### src/rtl/fifo_uart_pkg.sv
`default_nettype none
// ============================================================================
//  Module      : fifo_uart_pkg
//  Description : Shared types and helpers for the FIFO-fed UART transmitter:
//                FSM state encoding, counter-width helpers, parity function.
//                The PARITY state encoding is present only when
//                FIFO_UART_TX_PARITY_EN is defined.
//  Revision    : 1.0 - initial release
// ============================================================================
package fifo_uart_pkg;

    // Widest data word the parity helper accepts; callers zero-extend.
    localparam int c_PAR_MAX_W = 64;

    typedef enum logic [2:0] {
        ST_IDLE   = 3'd0,
        ST_POP    = 3'd1,
        ST_LOAD   = 3'd2,
        ST_START  = 3'd3,
        ST_DATA   = 3'd4,
`ifdef FIFO_UART_TX_PARITY_EN
        ST_PARITY = 3'd5,
`endif
        ST_STOP   = 3'd6
    } tx_state_t;

    // Baud counter spans 0..div-1.
    function automatic int baud_cnt_w(input int div);
        return (div > 1) ? $clog2(div) : 1;
    endfunction

    // Bit counter must be able to hold the value data_w.
    function automatic int bit_cnt_w(input int data_w);
        return $clog2(data_w + 1);
    endfunction

    // Even parity bit: XOR of all data bits (zero-extended input).
    function automatic logic even_parity(input logic [c_PAR_MAX_W-1:0] data);
        return ^data;
    endfunction

endpackage
`default_nettype wire

### src/rtl/uart_baud_cnt.sv
`default_nettype none
// ============================================================================
//  Module      : uart_baud_cnt
//  Description : Free-running 0..CLK_DIV-1 counter for UART bit timing.
//                clear has priority over enable and returns the count to 0.
//  Ports       : clk, rst_n (async active-low)
//                clear    - synchronous return to 0
//                enable   - advance the count
//                tick     - count is at CLK_DIV-1 while enabled (terminal)
//                pre_tick - count is at CLK_DIV-2 while enabled
//  Revision    : 1.0 - initial release
// ============================================================================
module uart_baud_cnt
    import fifo_uart_pkg::*;
#(
    parameter int CLK_DIV = 16
) (
    input  logic clk,
    input  logic rst_n,
    input  logic clear,
    input  logic enable,
    output logic tick,
    output logic pre_tick
);

    localparam int              c_CNT_W = baud_cnt_w(CLK_DIV);
    localparam logic [c_CNT_W-1:0] c_TC  = c_CNT_W'(CLK_DIV - 1);
    localparam logic [c_CNT_W-1:0] c_PRE = c_CNT_W'(CLK_DIV - 2);
    localparam logic [c_CNT_W-1:0] c_ONE = c_CNT_W'(1);

    logic [c_CNT_W-1:0] r_cnt;

    always_ff @(posedge clk or negedge rst_n) begin
        if (!rst_n) begin
            r_cnt <= '0;
        end else if (clear) begin
            r_cnt <= '0;
        end else if (enable) begin
            r_cnt <= (r_cnt == c_TC) ? '0 : r_cnt + c_ONE;
        end
    end

    assign tick     = enable && (r_cnt == c_TC);
    assign pre_tick = enable && (r_cnt == c_PRE);

endmodule
`default_nettype wire

### src/rtl/fifo_uart_tx.sv
`default_nettype none
// ============================================================================
//  Module      : fifo_uart_tx
//  Description : Read-side consumer of a synchronous FIFO. Pops one word when
//                the FIFO is not empty and sends it as a UART frame:
//                start (0), DATA_W bits LSB first, [even parity], stop (1).
//                Optional parity bit: define FIFO_UART_TX_PARITY_EN.
//  Ports       : clk        - system clock (rising edge)
//                rst_n      - asynchronous active-low reset
//                fifo_empty - FIFO empty flag
//                fifo_data  - FIFO data_out (valid the cycle after rd_en)
//                fifo_rd_en - one-cycle pop request
//                tx         - serial line, idles high
//                busy       - high in every state except IDLE
//                byte_done  - one-cycle pulse on the last cycle of a frame
//  Revision    : 1.0 - initial release
// ============================================================================
module fifo_uart_tx
    import fifo_uart_pkg::*;
#(
    parameter int DATA_W    = 8,
    parameter int CLK_DIV   = 16,
    parameter int STOP_BITS = 1
) (
    input  logic              clk,
    input  logic              rst_n,
    input  logic              fifo_empty,
    input  logic [DATA_W-1:0] fifo_data,
    output logic              fifo_rd_en,
    output logic              tx,
    output logic              busy,
    output logic              byte_done
);

    localparam int                 c_BIT_W     = bit_cnt_w(DATA_W);
    localparam logic [c_BIT_W-1:0] c_LAST_BIT  = c_BIT_W'(DATA_W - 1);
    localparam logic [c_BIT_W-1:0] c_LAST_STOP = c_BIT_W'(STOP_BITS - 1);
    localparam logic [c_BIT_W-1:0] c_ONE       = c_BIT_W'(1);

    tx_state_t          r_state;
    tx_state_t          w_state_next;
    logic [DATA_W-1:0]  r_shift;
    logic [DATA_W-1:0]  w_shift_nx;
    logic [c_BIT_W-1:0] r_bit_cnt;
    logic               r_tx;
    logic               r_rd_en;
    logic               r_busy;
    logic               r_byte_done;
    logic               w_tx_next;
    logic               w_byte_done_next;
    logic               w_tick;
    logic               w_pre_tick;
    logic               w_baud_en;
    logic               w_baud_clr;
    logic               w_data_last;
    logic               w_stop_last;

`ifdef FIFO_UART_TX_PARITY_EN
    logic                   r_parity;
    logic [c_PAR_MAX_W-1:0] w_par_in;

    always_comb begin
        w_par_in               = '0;
        w_par_in[DATA_W-1:0]   = fifo_data;
    end
`endif

    // Counter runs only while a bit is on the line; any state change
    // restarts it so every state begins at count 0.
    assign w_baud_en  = (r_state == ST_START) || (r_state == ST_DATA) ||
`ifdef FIFO_UART_TX_PARITY_EN
                        (r_state == ST_PARITY) ||
`endif
                        (r_state == ST_STOP);
    assign w_baud_clr = (w_state_next != r_state);

    uart_baud_cnt #(
        .CLK_DIV (CLK_DIV)
    ) u_baud (
        .clk      (clk),
        .rst_n    (rst_n),
        .clear    (w_baud_clr),
        .enable   (w_baud_en),
        .tick     (w_tick),
        .pre_tick (w_pre_tick)
    );

    assign w_shift_nx  = r_shift >> 1;
    assign w_data_last = (r_bit_cnt == c_LAST_BIT);
    assign w_stop_last = (r_bit_cnt == c_LAST_STOP);

    // Next state plus next values of every registered output.
    always_comb begin
        w_state_next     = r_state;
        w_byte_done_next = 1'b0;
        w_tx_next        = 1'b1;

        case (r_state)
            ST_IDLE:  if (!fifo_empty) w_state_next = ST_POP;
            ST_POP:   w_state_next = ST_LOAD;
            ST_LOAD:  w_state_next = ST_START;
            ST_START: if (w_tick) w_state_next = ST_DATA;
            ST_DATA: begin
                if (w_tick && w_data_last) begin
`ifdef FIFO_UART_TX_PARITY_EN
                    w_state_next = ST_PARITY;
`else
                    w_state_next = ST_STOP;
`endif
                end
            end
`ifdef FIFO_UART_TX_PARITY_EN
            ST_PARITY: if (w_tick) w_state_next = ST_STOP;
`endif
            ST_STOP: begin
                // Registered pulse must land on the terminal cycle, so it is
                // launched one count early.
                if (w_pre_tick && w_stop_last) w_byte_done_next = 1'b1;
                if (w_tick && w_stop_last) begin
                    w_state_next = fifo_empty ? ST_IDLE : ST_POP;
                end
            end
            default: w_state_next = ST_IDLE;
        endcase

        // Line level for the cycle after this edge; changes only on state
        // entry or on a baud terminal count inside DATA.
        case (w_state_next)
            ST_START: w_tx_next = 1'b0;
            ST_DATA: begin
                if (r_state != ST_DATA) w_tx_next = r_shift[0];
                else if (w_tick)        w_tx_next = w_shift_nx[0];
                else                    w_tx_next = r_tx;
            end
`ifdef FIFO_UART_TX_PARITY_EN
            ST_PARITY: w_tx_next = r_parity;
`endif
            default: w_tx_next = 1'b1;
        endcase
    end

    // State register and registered outputs.
    always_ff @(posedge clk or negedge rst_n) begin
        if (!rst_n) begin
            r_state     <= ST_IDLE;
            r_tx        <= 1'b1;
            r_rd_en     <= 1'b0;
            r_busy      <= 1'b0;
            r_byte_done <= 1'b0;
        end else begin
            r_state     <= w_state_next;
            r_tx        <= w_tx_next;
            r_rd_en     <= (w_state_next == ST_POP);
            r_busy      <= (w_state_next != ST_IDLE);
            r_byte_done <= w_byte_done_next;
        end
    end

    // Shift register and bit counter.
    always_ff @(posedge clk or negedge rst_n) begin
        if (!rst_n) begin
            r_shift   <= '0;
            r_bit_cnt <= '0;
`ifdef FIFO_UART_TX_PARITY_EN
            r_parity  <= 1'b0;
`endif
        end else begin
            case (r_state)
                ST_LOAD: begin
                    r_shift   <= fifo_data;
                    r_bit_cnt <= '0;
`ifdef FIFO_UART_TX_PARITY_EN
                    r_parity  <= even_parity(w_par_in);
`endif
                end
                ST_DATA: begin
                    if (w_tick) begin
                        r_shift   <= w_shift_nx;
                        r_bit_cnt <= w_data_last ? '0 : r_bit_cnt + c_ONE;
                    end
                end
                // Reused to count stop bits.
                ST_STOP: begin
                    if (w_tick) r_bit_cnt <= w_stop_last ? '0 : r_bit_cnt + c_ONE;
                end
                default: ;
            endcase
        end
    end

    assign fifo_rd_en = r_rd_en;
    assign tx         = r_tx;
    assign busy       = r_busy;
    assign byte_done  = r_byte_done;

endmodule
`default_nettype wire

### config.mk
export PLATFORM = ihp-sg13g2
export DESIGN_NAME = fifo_uart_tx
export DESIGN_NICKNAME = d
export VERILOG_FILES = /design/src/rtl/fifo_uart_pkg.sv /design/src/rtl/uart_baud_cnt.sv /design/src/rtl/fifo_uart_tx.sv
export SDC_FILE = /design/constraint.sdc
export NUM_CORES = 1
export LEC_CHECK = 0
export BUFFER_PORTS_ARGS = -buffer_cell sg13g2_buf_2
export CAP_MARGIN = 20
export CORE_MARGIN = 18
export CORE_UTILIZATION = 35
export DETAILED_ROUTE_END_ITERATION = 8
export HOLD_SLACK_MARGIN = 0.06
export PLACE_DENSITY_LB_ADDON = 0.12
export SLEW_MARGIN = 20
export SYNTH_ARGS = -nofsm -noshare
export SYNTH_HDL_FRONTEND = slang
export SYNTH_HIERARCHICAL = 1
export SYNTH_SLANG_ARGS = --single-unit
### constraint.sdc
create_clock -name clk -period 1.9 [get_ports clk]
set_clock_uncertainty 0.05 [all_clocks]
set_input_delay 0.095 -clock clk [delete_from_list [all_inputs] [get_ports clk]]
set_output_delay 0.095 -clock clk [all_outputs]
set_load 0.02 [all_outputs]
==> flow_summary.toml, run 1 <==
[layout]
nNetsFinal = 174
area_delta_synth_final_pct = 9.63
layout-drive-gt1-share = 0.179
antenna_cells = 0
fin_cells = 162
n_fill_cell = 407
stdcell_area_mm2 = 0.00260

[synthesis]
ys.flop_type = "dfrbpq_1"
synth.distinct_cells = 31
yosys_register_bits = 23
synth-xor-area-share = 0.0244
synth.avg_cell_area_um2 = 18.0
synth_comb_area_leader = "simple AND/OR/NAND/NOR gates"
ys_seq_area_frac = 0.474
synth_area_leaders = "dfrbpq_1, mux2_1, buf_8"
synthTopCellsByCount = "dfrbpq_1, mux2_1, inv_1, o21ai_1, nand2_1"
synth.area.mux_share = 0.138
synth_top_area_cell = "dfrbpq_1"
syn_inst = 132
post-synth-top-count-cell = "dfrbpq_1"
yosys.area_share.simple = 0.193
netlist_area_mm2 = 0.00238
synth_compound_area_frac = 0.0985
synth_nets = 143
synth_top_area_frac = 0.474
synth_warnings = 4

[timing]
rsz0062_at_grt = "no"
max_freq_ghz = 0.587
min_period_over_period = 0.897
slew_violations = 0
drv_fanout = 0
holdWs_ns = 0.0887
worst_pin_slew_ns = 0.285
finalHoldViolCount = 0
slew_headroom = 0.886
setup_viol = 0
tns_ns = 0
finalCriticalPeriod_ns = 1.70

[worst_setup_path]
required_ns = 1.92
worstSetupStartpointType = "flop"
crit_path_start = "r_state[2]$_DFF_PN0_"
crit_chain = "inv_1 > nand2_2 > o21ai_1 > nand3_1 > nor3_1 > buf_1 > buf_1 > and2_2 > mux2_1 > a22oi_1 > a21o_1"
path_class = "reg2reg"
worstPathMaxFanout = 8
worst_path_most_repeated_cell = "buf_1"
regToRegStartpoint = "r_state[2]$_DFF_PN0_"
worst_path_max_delay_cell = "dfrbpq_1"
crit_path_max_incr_delay_ns = 0.20
arrival_ns = 1.73
cp-end-kind = "flop"

[pwr]
comb_power_share = 0.032
seq_power_share = 0.731
p_total_uw = 877
p_leak_nw = 259
p_clk_frac = 0.237
p_sw_frac = 0.141
powerDensity_mw_per_mm2 = 337
vdd_drop_max_mv = 3.61
p_int_uw = 753
p_sw_uw = 124

[global_routing]
overflow = 0
antenna_found_initial = 0
grt_max_degree = 9
grt_pass1_wl_um = 6700
grt_usage = 0.0427
grt_pass1_vias = 1132

[run]
cap_violations = 0

[routing]
drt-initial-drc-count = 53
drc = 0
final_antenna_net_count = 0
wl_metal4_um = 61
vias = 1022
vias_per_cell = 6.31
drt-metal2-wl_um = 2040
wl_metal3_um = 1820
wl_per_cell_um = 24.2
routed_wl_um = 3920
firstDrtPassIters = 4

[clocking]
path_clk_slew_ns = 0.05
hold_buffers = 2
clock_path_buffers = 2
cts_tree = "built"
numCtsBuffers = 5
ctsHtreeMaxLevel = 2
postCtsResizedCells = 0
clockRootBuffer = "buf_4"
insertion_delay_ns = 0.20
cts_setup_buffers = 0
cts.sinks = 23

[place]
portBuffers = 14
place.gp.congestion = 0.453
place_area_mm2 = 0.00249
dp_hpwl_um = 2990
dp.cells = 154

[floorplan]
initial_core_util = 0.365
core_region_area_mm2 = 0.00652
die_x_um = 118
ios = 15
nWellTaps = 0
rows = 21
die-area_mm2 = 0.0140
chipHeight_um = 118

[worst_hold_path]
hp-start = "fifo_data[7]"
min_path_type = "in2reg"

[run_status]
status = "completed"
==> cell type report <==
cell class | count | area, µm² | area share
Sequential cell | 23 | 1130 | 0.433
Multi-Input combinational cell | 92 | 1080 | 0.414
Timing Repair Buffer | 29 | 254 | 0.0976
Clock buffer | 5 | 72.6 | 0.0279
Inverter | 12 | 67.1 | 0.0258
Clock inverter | 1 | 5.44 | 0.00209
==> state kept, by name (all words and copies together) (netlist names) <==
| name | count |
|---|---|
| tx | 1 |
| fifo_rd_en | 1 |
| u_baud/r_cnt | 4 |
| r_bit_cnt | 4 |
| r_state | 3 |
| byte_done | 1 |
| busy | 1 |
| r_shift | 8 |
==> placed cells by master, fill, tap and decap left out, drive strengths merged <==
cell         netlist  final
mux2              18     18
xor2               2      2
dlygate4sd3        0      2
xnor2              2      2
dfrbpq            23     23
nand2             10     10
a21o               3      3
and3               1      1
or4                1      1
a22oi              5      5
nor4               2      2
or2                1      1
buf                5     32
nor2b              4      4
nand2b             3      3
nand3b             1      1
nand4              5      5
inv               12     13
and2               2      2
o21ai             10     10
and4               1      1
nor2               8      8
nor3               4      4
a21oi              5      5
nand3              4      4
==> power by group through the flow <==
stage | sequential (mW) | combinational, mW | clock [mW]
5_1_grt | 0.641 | 0.0312 | 0.235
6_report | 0.641 | 0.0280 | 0.208
2_1_floorplan | 0.647 | 0.00943 | 0
4_1_cts | 0.641 | 0.0288 | 0.218
3_3_place_gp | 0.648 | 0.0256 | 0
3_5_place_dp | 0.648 | 0.0258 | 0
==> per-stage QoR <==
stage	util	setup slack (ns)
after detailed placement	0.383	0.205
after CTS	0.400	0.174
after floorplan	-	0.218
after global placement	0.383	0.265
after global routing	0.400	0.0131
final	0.400	0.195
==> routing by layer <==
layer,up-vias,GRT usage,share of wire
Metal1,545,-,-
Metal2,467,0.105,0.52
Metal3,10,0.0697,0.46
Metal4,0,0,0.016
Metal5,-,0,0
==> critical path, delay by kind of cell (launching register included) <==
family          cells  cell delay [ns]
simple gates        4             0.45
flops               1             0.20
mux                 1             0.18
compound gates      3             0.34
buf+inv             3             0.37
==> path summary, 6_finish.rpt <==
path / endpoint / slack, ns / depth (start not counted)
max: tx$_DFFE_PN1P_ / 0.20 / 11
min: r_shift[7]$_DFFE_PN0P_ / 0.09 / 3
max reg2reg: tx$_DFFE_PN1P_ / 0.20 / 11
min reg2reg: r_shift[7]$_DFFE_PN0P_ / 0.24 / 2
max in group asynchronous: r_shift[6]$_DFFE_PN0P_ / 0.92 / 4
min in group asynchronous: busy$_DFF_PN0_ / 0.42 / 2
==> cells by family (layout without fill, tap and decap cells) <==
group | Yosys count | count (layout)
simple gates | 47 | 47
compound gates | 23 | 23
flops | 23 | 23
mux | 18 | 18
buf+inv | 17 | 47
xor+xnor | 4 | 4
(Power assumes the default switching activity.)
==> run 2, diff against run 1 <==
CTS_BUF_LIST = sg13g2_buf_16   (was not set)
==> flow_summary.toml, run 2 (synthesis gave the netlist of run 1 again) <==
[floorplan]
die_x_um = 118
initial_core_util = 0.365
nWellTaps = 0
die-area_mm2 = 0.0140
core_region_area_mm2 = 0.00652
chipHeight_um = 118
ios = 15
rows = 21

[worst_setup_path]
worst-r2r-setup-slack_ns = 0.21
timing.rr.end = "tx$_DFFE_PN1P_"
crit_path_max_incr_delay_ns = 0.19
regToRegStartpoint = "r_state[2]$_DFF_PN0_"
crit_chain = "inv_1 > nand2_2 > o21ai_1 > nand3_1 > nor3_1 > buf_1 > buf_1 > and2_2 > mux2_1 > a22oi_1 > a21o_1"
path_class = "reg2reg"
worst_path_most_repeated_cell = "buf_1"
worst_path_max_delay_cell = "dfrbpq_1"
arrival_ns = 1.65
rr_worst_depth = 11
cp-end-kind = "flop"
required_ns = 1.87
worstSetupStartpointType = "flop"
worstPathMaxFanout = 8

[clocking]
clock_path_buffers = 2
insertion_delay_ns = 0.13
numCtsBuffers = 5
cts_tree = "built"
path_clk_slew_ns = 0.02
postCtsResizedCells = 0
clockRootBuffer = "buf_16"
cts.sinks = 23
ctsHtreeMaxLevel = 2

[timing]
max_freq_ghz = 0.593
drv_fanout = 0
finalHoldViolCount = 0
rsz0062_at_grt = "no"
slew_headroom = 0.883
finalCriticalPeriod_ns = 1.69
worst_pin_slew_ns = 0.292
setup_viol = 0
min_period_over_period = 0.887
slew_violations = 0
tns_ns = 0

[routing]
drc = 0
wl_per_cell_um = 24.4
firstDrtPassIters = 4
routed_wl_um = 3930
drt-initial-drc-count = 58
vias = 1003
vias_per_cell = 6.23
final_antenna_net_count = 0

[layout]
nNetsFinal = 173
largest_reg_flops = 8
area_delta_synth_final_pct = 15.4
regMostFlops = "r_shift"
antenna_cells = 0
final_core_util = 0.421
fin_cells = 161
layout_commonest_cell = "dfrbpq_1"
layout-drive-gt1-share = 0.180
reg_top3 = "r_shift: 8 flops, r_bit_cnt: 4 flops, u_baud/r_cnt: 4 flops"
layout_common_cells = "dfrbpq_1, mux2_1, buf_2, buf_1, inv_1"
n_fill_cell = 398

[global_routing]
grt_pass1_vias = 1132
overflow = 0
antenna_found_initial = 0
grt_usage = 0.0428
grt_pass1_wl_um = 6700
grt_max_degree = 9

[pwr]
p_total_mw = 1.20
vdd_drop_max_mv = 3.08
p_leak_nw = 254
powerDensity_mw_per_mm2 = 439

[run_status]
status = "completed"

[worst_hold_path]
min_path_type = "in2async"

[place]
dp_hpwl_um = 2990
dp.cells = 154
place.gp.congestion = 0.453
portBuffers = 14

[run]
cap_violations = 0
-- run 2: report_power, final --
group	total [mW]	internal, mW	switching, mW
sequential	0.644	0.641	0.00288
clock	0.532	0.384	0.148
combinational	0.0269	0.0148	0.0121
-- run 2: critical path, delay by kind of cell (launching register included) --
kind	cells	cell delay, ns
flip-flops	1	0.19
AO/OA/AOI/OAI	3	0.34
multiplexers	1	0.18
buffers and inverters	3	0.37
AND/OR/NAND/NOR	4	0.46
-- run 2: per-layer routing --
layer	part of all wire	routed length (µm)	vias up	track usage
Metal3	0.46	1820	11	0.0691
Metal5	0	0	-	0
Metal1	-	-	542	-
Metal4	0.012	47	0	0
Metal2	0.52	2060	450	0.107
-- run 2: timing repair --
| item | CTS | global route |
|---|---|---|
| hold buffers | 1 | 0 |
| setup buffers | 0 | 0 |
| hold endpoints to repair | 1 | 0 |
-- run 2: how the worst max path moves through the flow --
| stage | slack (ns) | startpoint | end |
|---|---|---|---|
| 6_report | 0.21 | r_state[2]$_DFF_PN0_ | tx$_DFFE_PN1P_ |
| 5_1_grt | 0.03 | r_state[2]$_DFF_PN0_ | tx$_DFFE_PN1P_ |
| 4_1_cts | 0.19 | r_state[2]$_DFF_PN0_ | tx$_DFFE_PN1P_ |
| 3_5_place_dp | 0.20 | r_state[2]$_DFF_PN0_ | tx$_DFFE_PN1P_ |
| 3_3_place_gp | 0.27 | r_state[2]$_DFF_PN0_ | tx$_DFFE_PN1P_ |
| 2_1_floorplan | 0.22 | r_state[2]$_DFF_PN0_ | r_shift[0]$_DFFE_PN0P_ |
-- run 2: area by class of cell --
class                      instances  area [µm²]  share of cell area
sequential                        23        1130               0.411
clock buffer                       5         227              0.0827
clock inverter                     1        5.44             0.00199
timing repair buffer              28         238              0.0867
multi-input combinational         92        1080               0.393
inverter                          12        67.1              0.0245
-- run 2: stage by stage --
step / hold WS [ns] / setup WS [ns] / cell area [µm²]
6_report: 0.113 / 0.215 / 2740
4_1_cts: 0.113 / 0.194 / 2740
3_3_place_gp: 0.176 / 0.265 / 2490
3_5_place_dp: 0.177 / 0.205 / 2490
5_1_grt: 0.122 / 0.0312 / 2740
2_1_floorplan: 0.101 / 0.218 / 2380
==> run 3, diff against run 2 <==
CORE_UTILIZATION = 60   (was 35)
clock period = 2.2 ns   (was 1.9 ns; I/O delays follow)
==> flow_summary.toml, run 3 (synthesis gave the netlist of run 1 again) <==
[layout]
layout-drive-gt1-share = 0.190
antenna_cells = 0
layout_commonest_cell = "dfrbpq_1"
stdcell_area_mm2 = 0.00273
layout_common_cells = "dfrbpq_1, mux2_1, buf_2, inv_1"
regMostFlops = "r_shift"
largest_reg_flops = 8
nNetsFinal = 170
area_delta_synth_final_pct = 14.8
reg_top3 = "r_shift: 8 flops, r_bit_cnt: 4 flops, u_baud/r_cnt: 4 flops"

[clocking]
cts.sinks = 23
numCtsBuffers = 5
cts_setup_buffers = 0
ctsHtreeMaxLevel = 2
path_clk_slew_ns = 0.02
clock_path_buffers = 2
clockRootBuffer = "buf_16"
cts_tree = "built"
insertion_delay_ns = 0.13

[pwr]
p_clk_frac = 0.438
p_sw_frac = 0.128
powerDensity_mw_per_mm2 = 378
p_int_uw = 898
p_total_mw = 1.03
vdd_drop_max_mv = 2.69
comb_power_share = 0.022
p_sw_uw = 132
p_leak_nw = 86.5
seq_power_share = 0.540

[worst_setup_path]
cp-end-kind = "flop"
required_ns = 2.17
worstPathMaxFanout = 6
worstSetupStartpointType = "flop"
rr_worst_depth = 10
crit_chain = "inv_1 > nand2_2 > o21ai_1 > nand3_1 > nor3_2 > buf_1 > nand3_1 > o21ai_1 > o21ai_1 > a21o_1"
worst_path_max_delay_cell = "o21ai_1"
worst-r2r-setup-slack_ns = 0.24
arrival_ns = 1.92
worst_path_most_repeated_cell = "o21ai_1"
crit_path_max_incr_delay_ns = 0.25
timing.rr.end = "tx$_DFFE_PN1P_"
regToRegStartpoint = "r_state[2]$_DFF_PN0_"
path_class = "reg2reg"

[timing]
max_freq_ghz = 0.511
drv_fanout = 0
finalCriticalPeriod_ns = 1.96
rsz0062_at_grt = "no"
tns_ns = 0
setup_viol = 0
slew_headroom = 0.888
worst_pin_slew_ns = 0.282
slew_violations = 0
min_period_over_period = 0.890
finalHoldViolCount = 0

[routing]
final_antenna_net_count = 0
drc = 0
firstDrtPassIters = 4
routed_wl_um = 3570
wl_metal4_um = 118
drt-metal2-wl_um = 1800
vias_per_cell = 6.32
wl_metal3_um = 1650
wl_per_cell_um = 22.6
vias = 999
drt-initial-drc-count = 81

[global_routing]
grt_max_degree = 9
grt_pass1_vias = 1057
antenna_found_initial = 0
grt_usage = 0.0591
overflow = 0
grt_pass1_wl_um = 6190

[worst_hold_path]
min_path_type = "in2async"

[place]
place.gp.congestion = 0.465
portBuffers = 14
place_area_mm2 = 0.00247
dp_hpwl_um = 2780

[floorplan]
rows = 16
die-area_mm2 = 0.00978
die_x_um = 98.9
initial_core_util = 0.629
core_region_area_mm2 = 0.00377
nWellTaps = 0
ios = 15
chipHeight_um = 98.9

[run_status]
status = "completed"

[run]
cap_violations = 0
-- run 3: cell types whose count changed in the layout (fill, tap and decap cells not counted) --
cell,previous run,this run
nor3_1,3,2
nor3_2,1,2
buf_1,13,10
-- run 3: worst max path at each step --
stage                         startpoint                           to  slack [ns]  depth (start not counted)
global route        r_state[2]$_DFF_PN0_               tx$_DFFE_PN1P_        0.04                         10
finish              r_state[2]$_DFF_PN0_               tx$_DFFE_PN1P_        0.24                         10
detailed placement  r_state[2]$_DFF_PN0_               tx$_DFFE_PN1P_        0.23                         10
CTS                 r_state[2]$_DFF_PN0_               tx$_DFFE_PN1P_        0.21                         10
global placement    r_state[2]$_DFF_PN0_  u_baud/r_cnt[1]$_DFFE_PN0P_        0.39                         11
floorplan           r_state[2]$_DFF_PN0_       r_shift[0]$_DFFE_PN0P_        0.52                         10
-- run 3: metal layers --
| metal | share of wire | GRT usage |
|---|---|---|
| Metal2 | 0.50 | 0.152 |
| Metal4 | 0.033 | 0 |
| Metal5 | 0 | 0 |
| Metal3 | 0.46 | 0.0924 |
-- run 3: through the flow --
step / util / instances / hold slack [ns] / worst slack, ns
floorplan: - / 132 / 0.116 / 0.518
global placement: 0.655 / 151 / 0.190 / 0.387
detailed placement: 0.655 / 151 / 0.195 / 0.227
CTS: 0.721 / 158 / 0.110 / 0.211
global route: 0.723 / 158 / 0.115 / 0.0362
finish: 0.723 / 158 / 0.114 / 0.242
-- run 3: layout make-up --
| cell class | count | area (µm²) |
|---|---|---|
| Sequential cell | 23 | 1130 |
| Inverter | 12 | 67.1 |
| Timing Repair Buffer | 25 | 216 |
| Clock inverter | 1 | 5.44 |
| Fill cell | 167 | 1050 |
| Multi-Input combinational cell | 92 | 1090 |
| Clock buffer | 5 | 227 |
-- run 3: worst max-delay path: cells and delay by family (launching register included) --
kind	cells	cell delay (ns)
buffers and inverters	2	0.31
AND/OR/NAND/NOR	4	0.59
AO/OA/AOI/OAI	4	0.67
flip-flops	1	0.20
-- run 3: timing repair --
item | CTS | global route
hold buffers | 1 | 0
setup endpoints to repair | 0 | 6
endpoints found under the hold margin | 1 | 0
gates resized for setup | 0 | 1
-- run 3: power groups by stage --
stage	Clock (mW)	Combinational [mW]	Sequential, mW
after floorplan	0	0.00815	0.559
after global placement	0	0.0209	0.559
after detailed placement	0	0.0217	0.560
after CTS	0.457	0.0229	0.557
after global routing	0.476	0.0249	0.557
final	0.452	0.0225	0.556
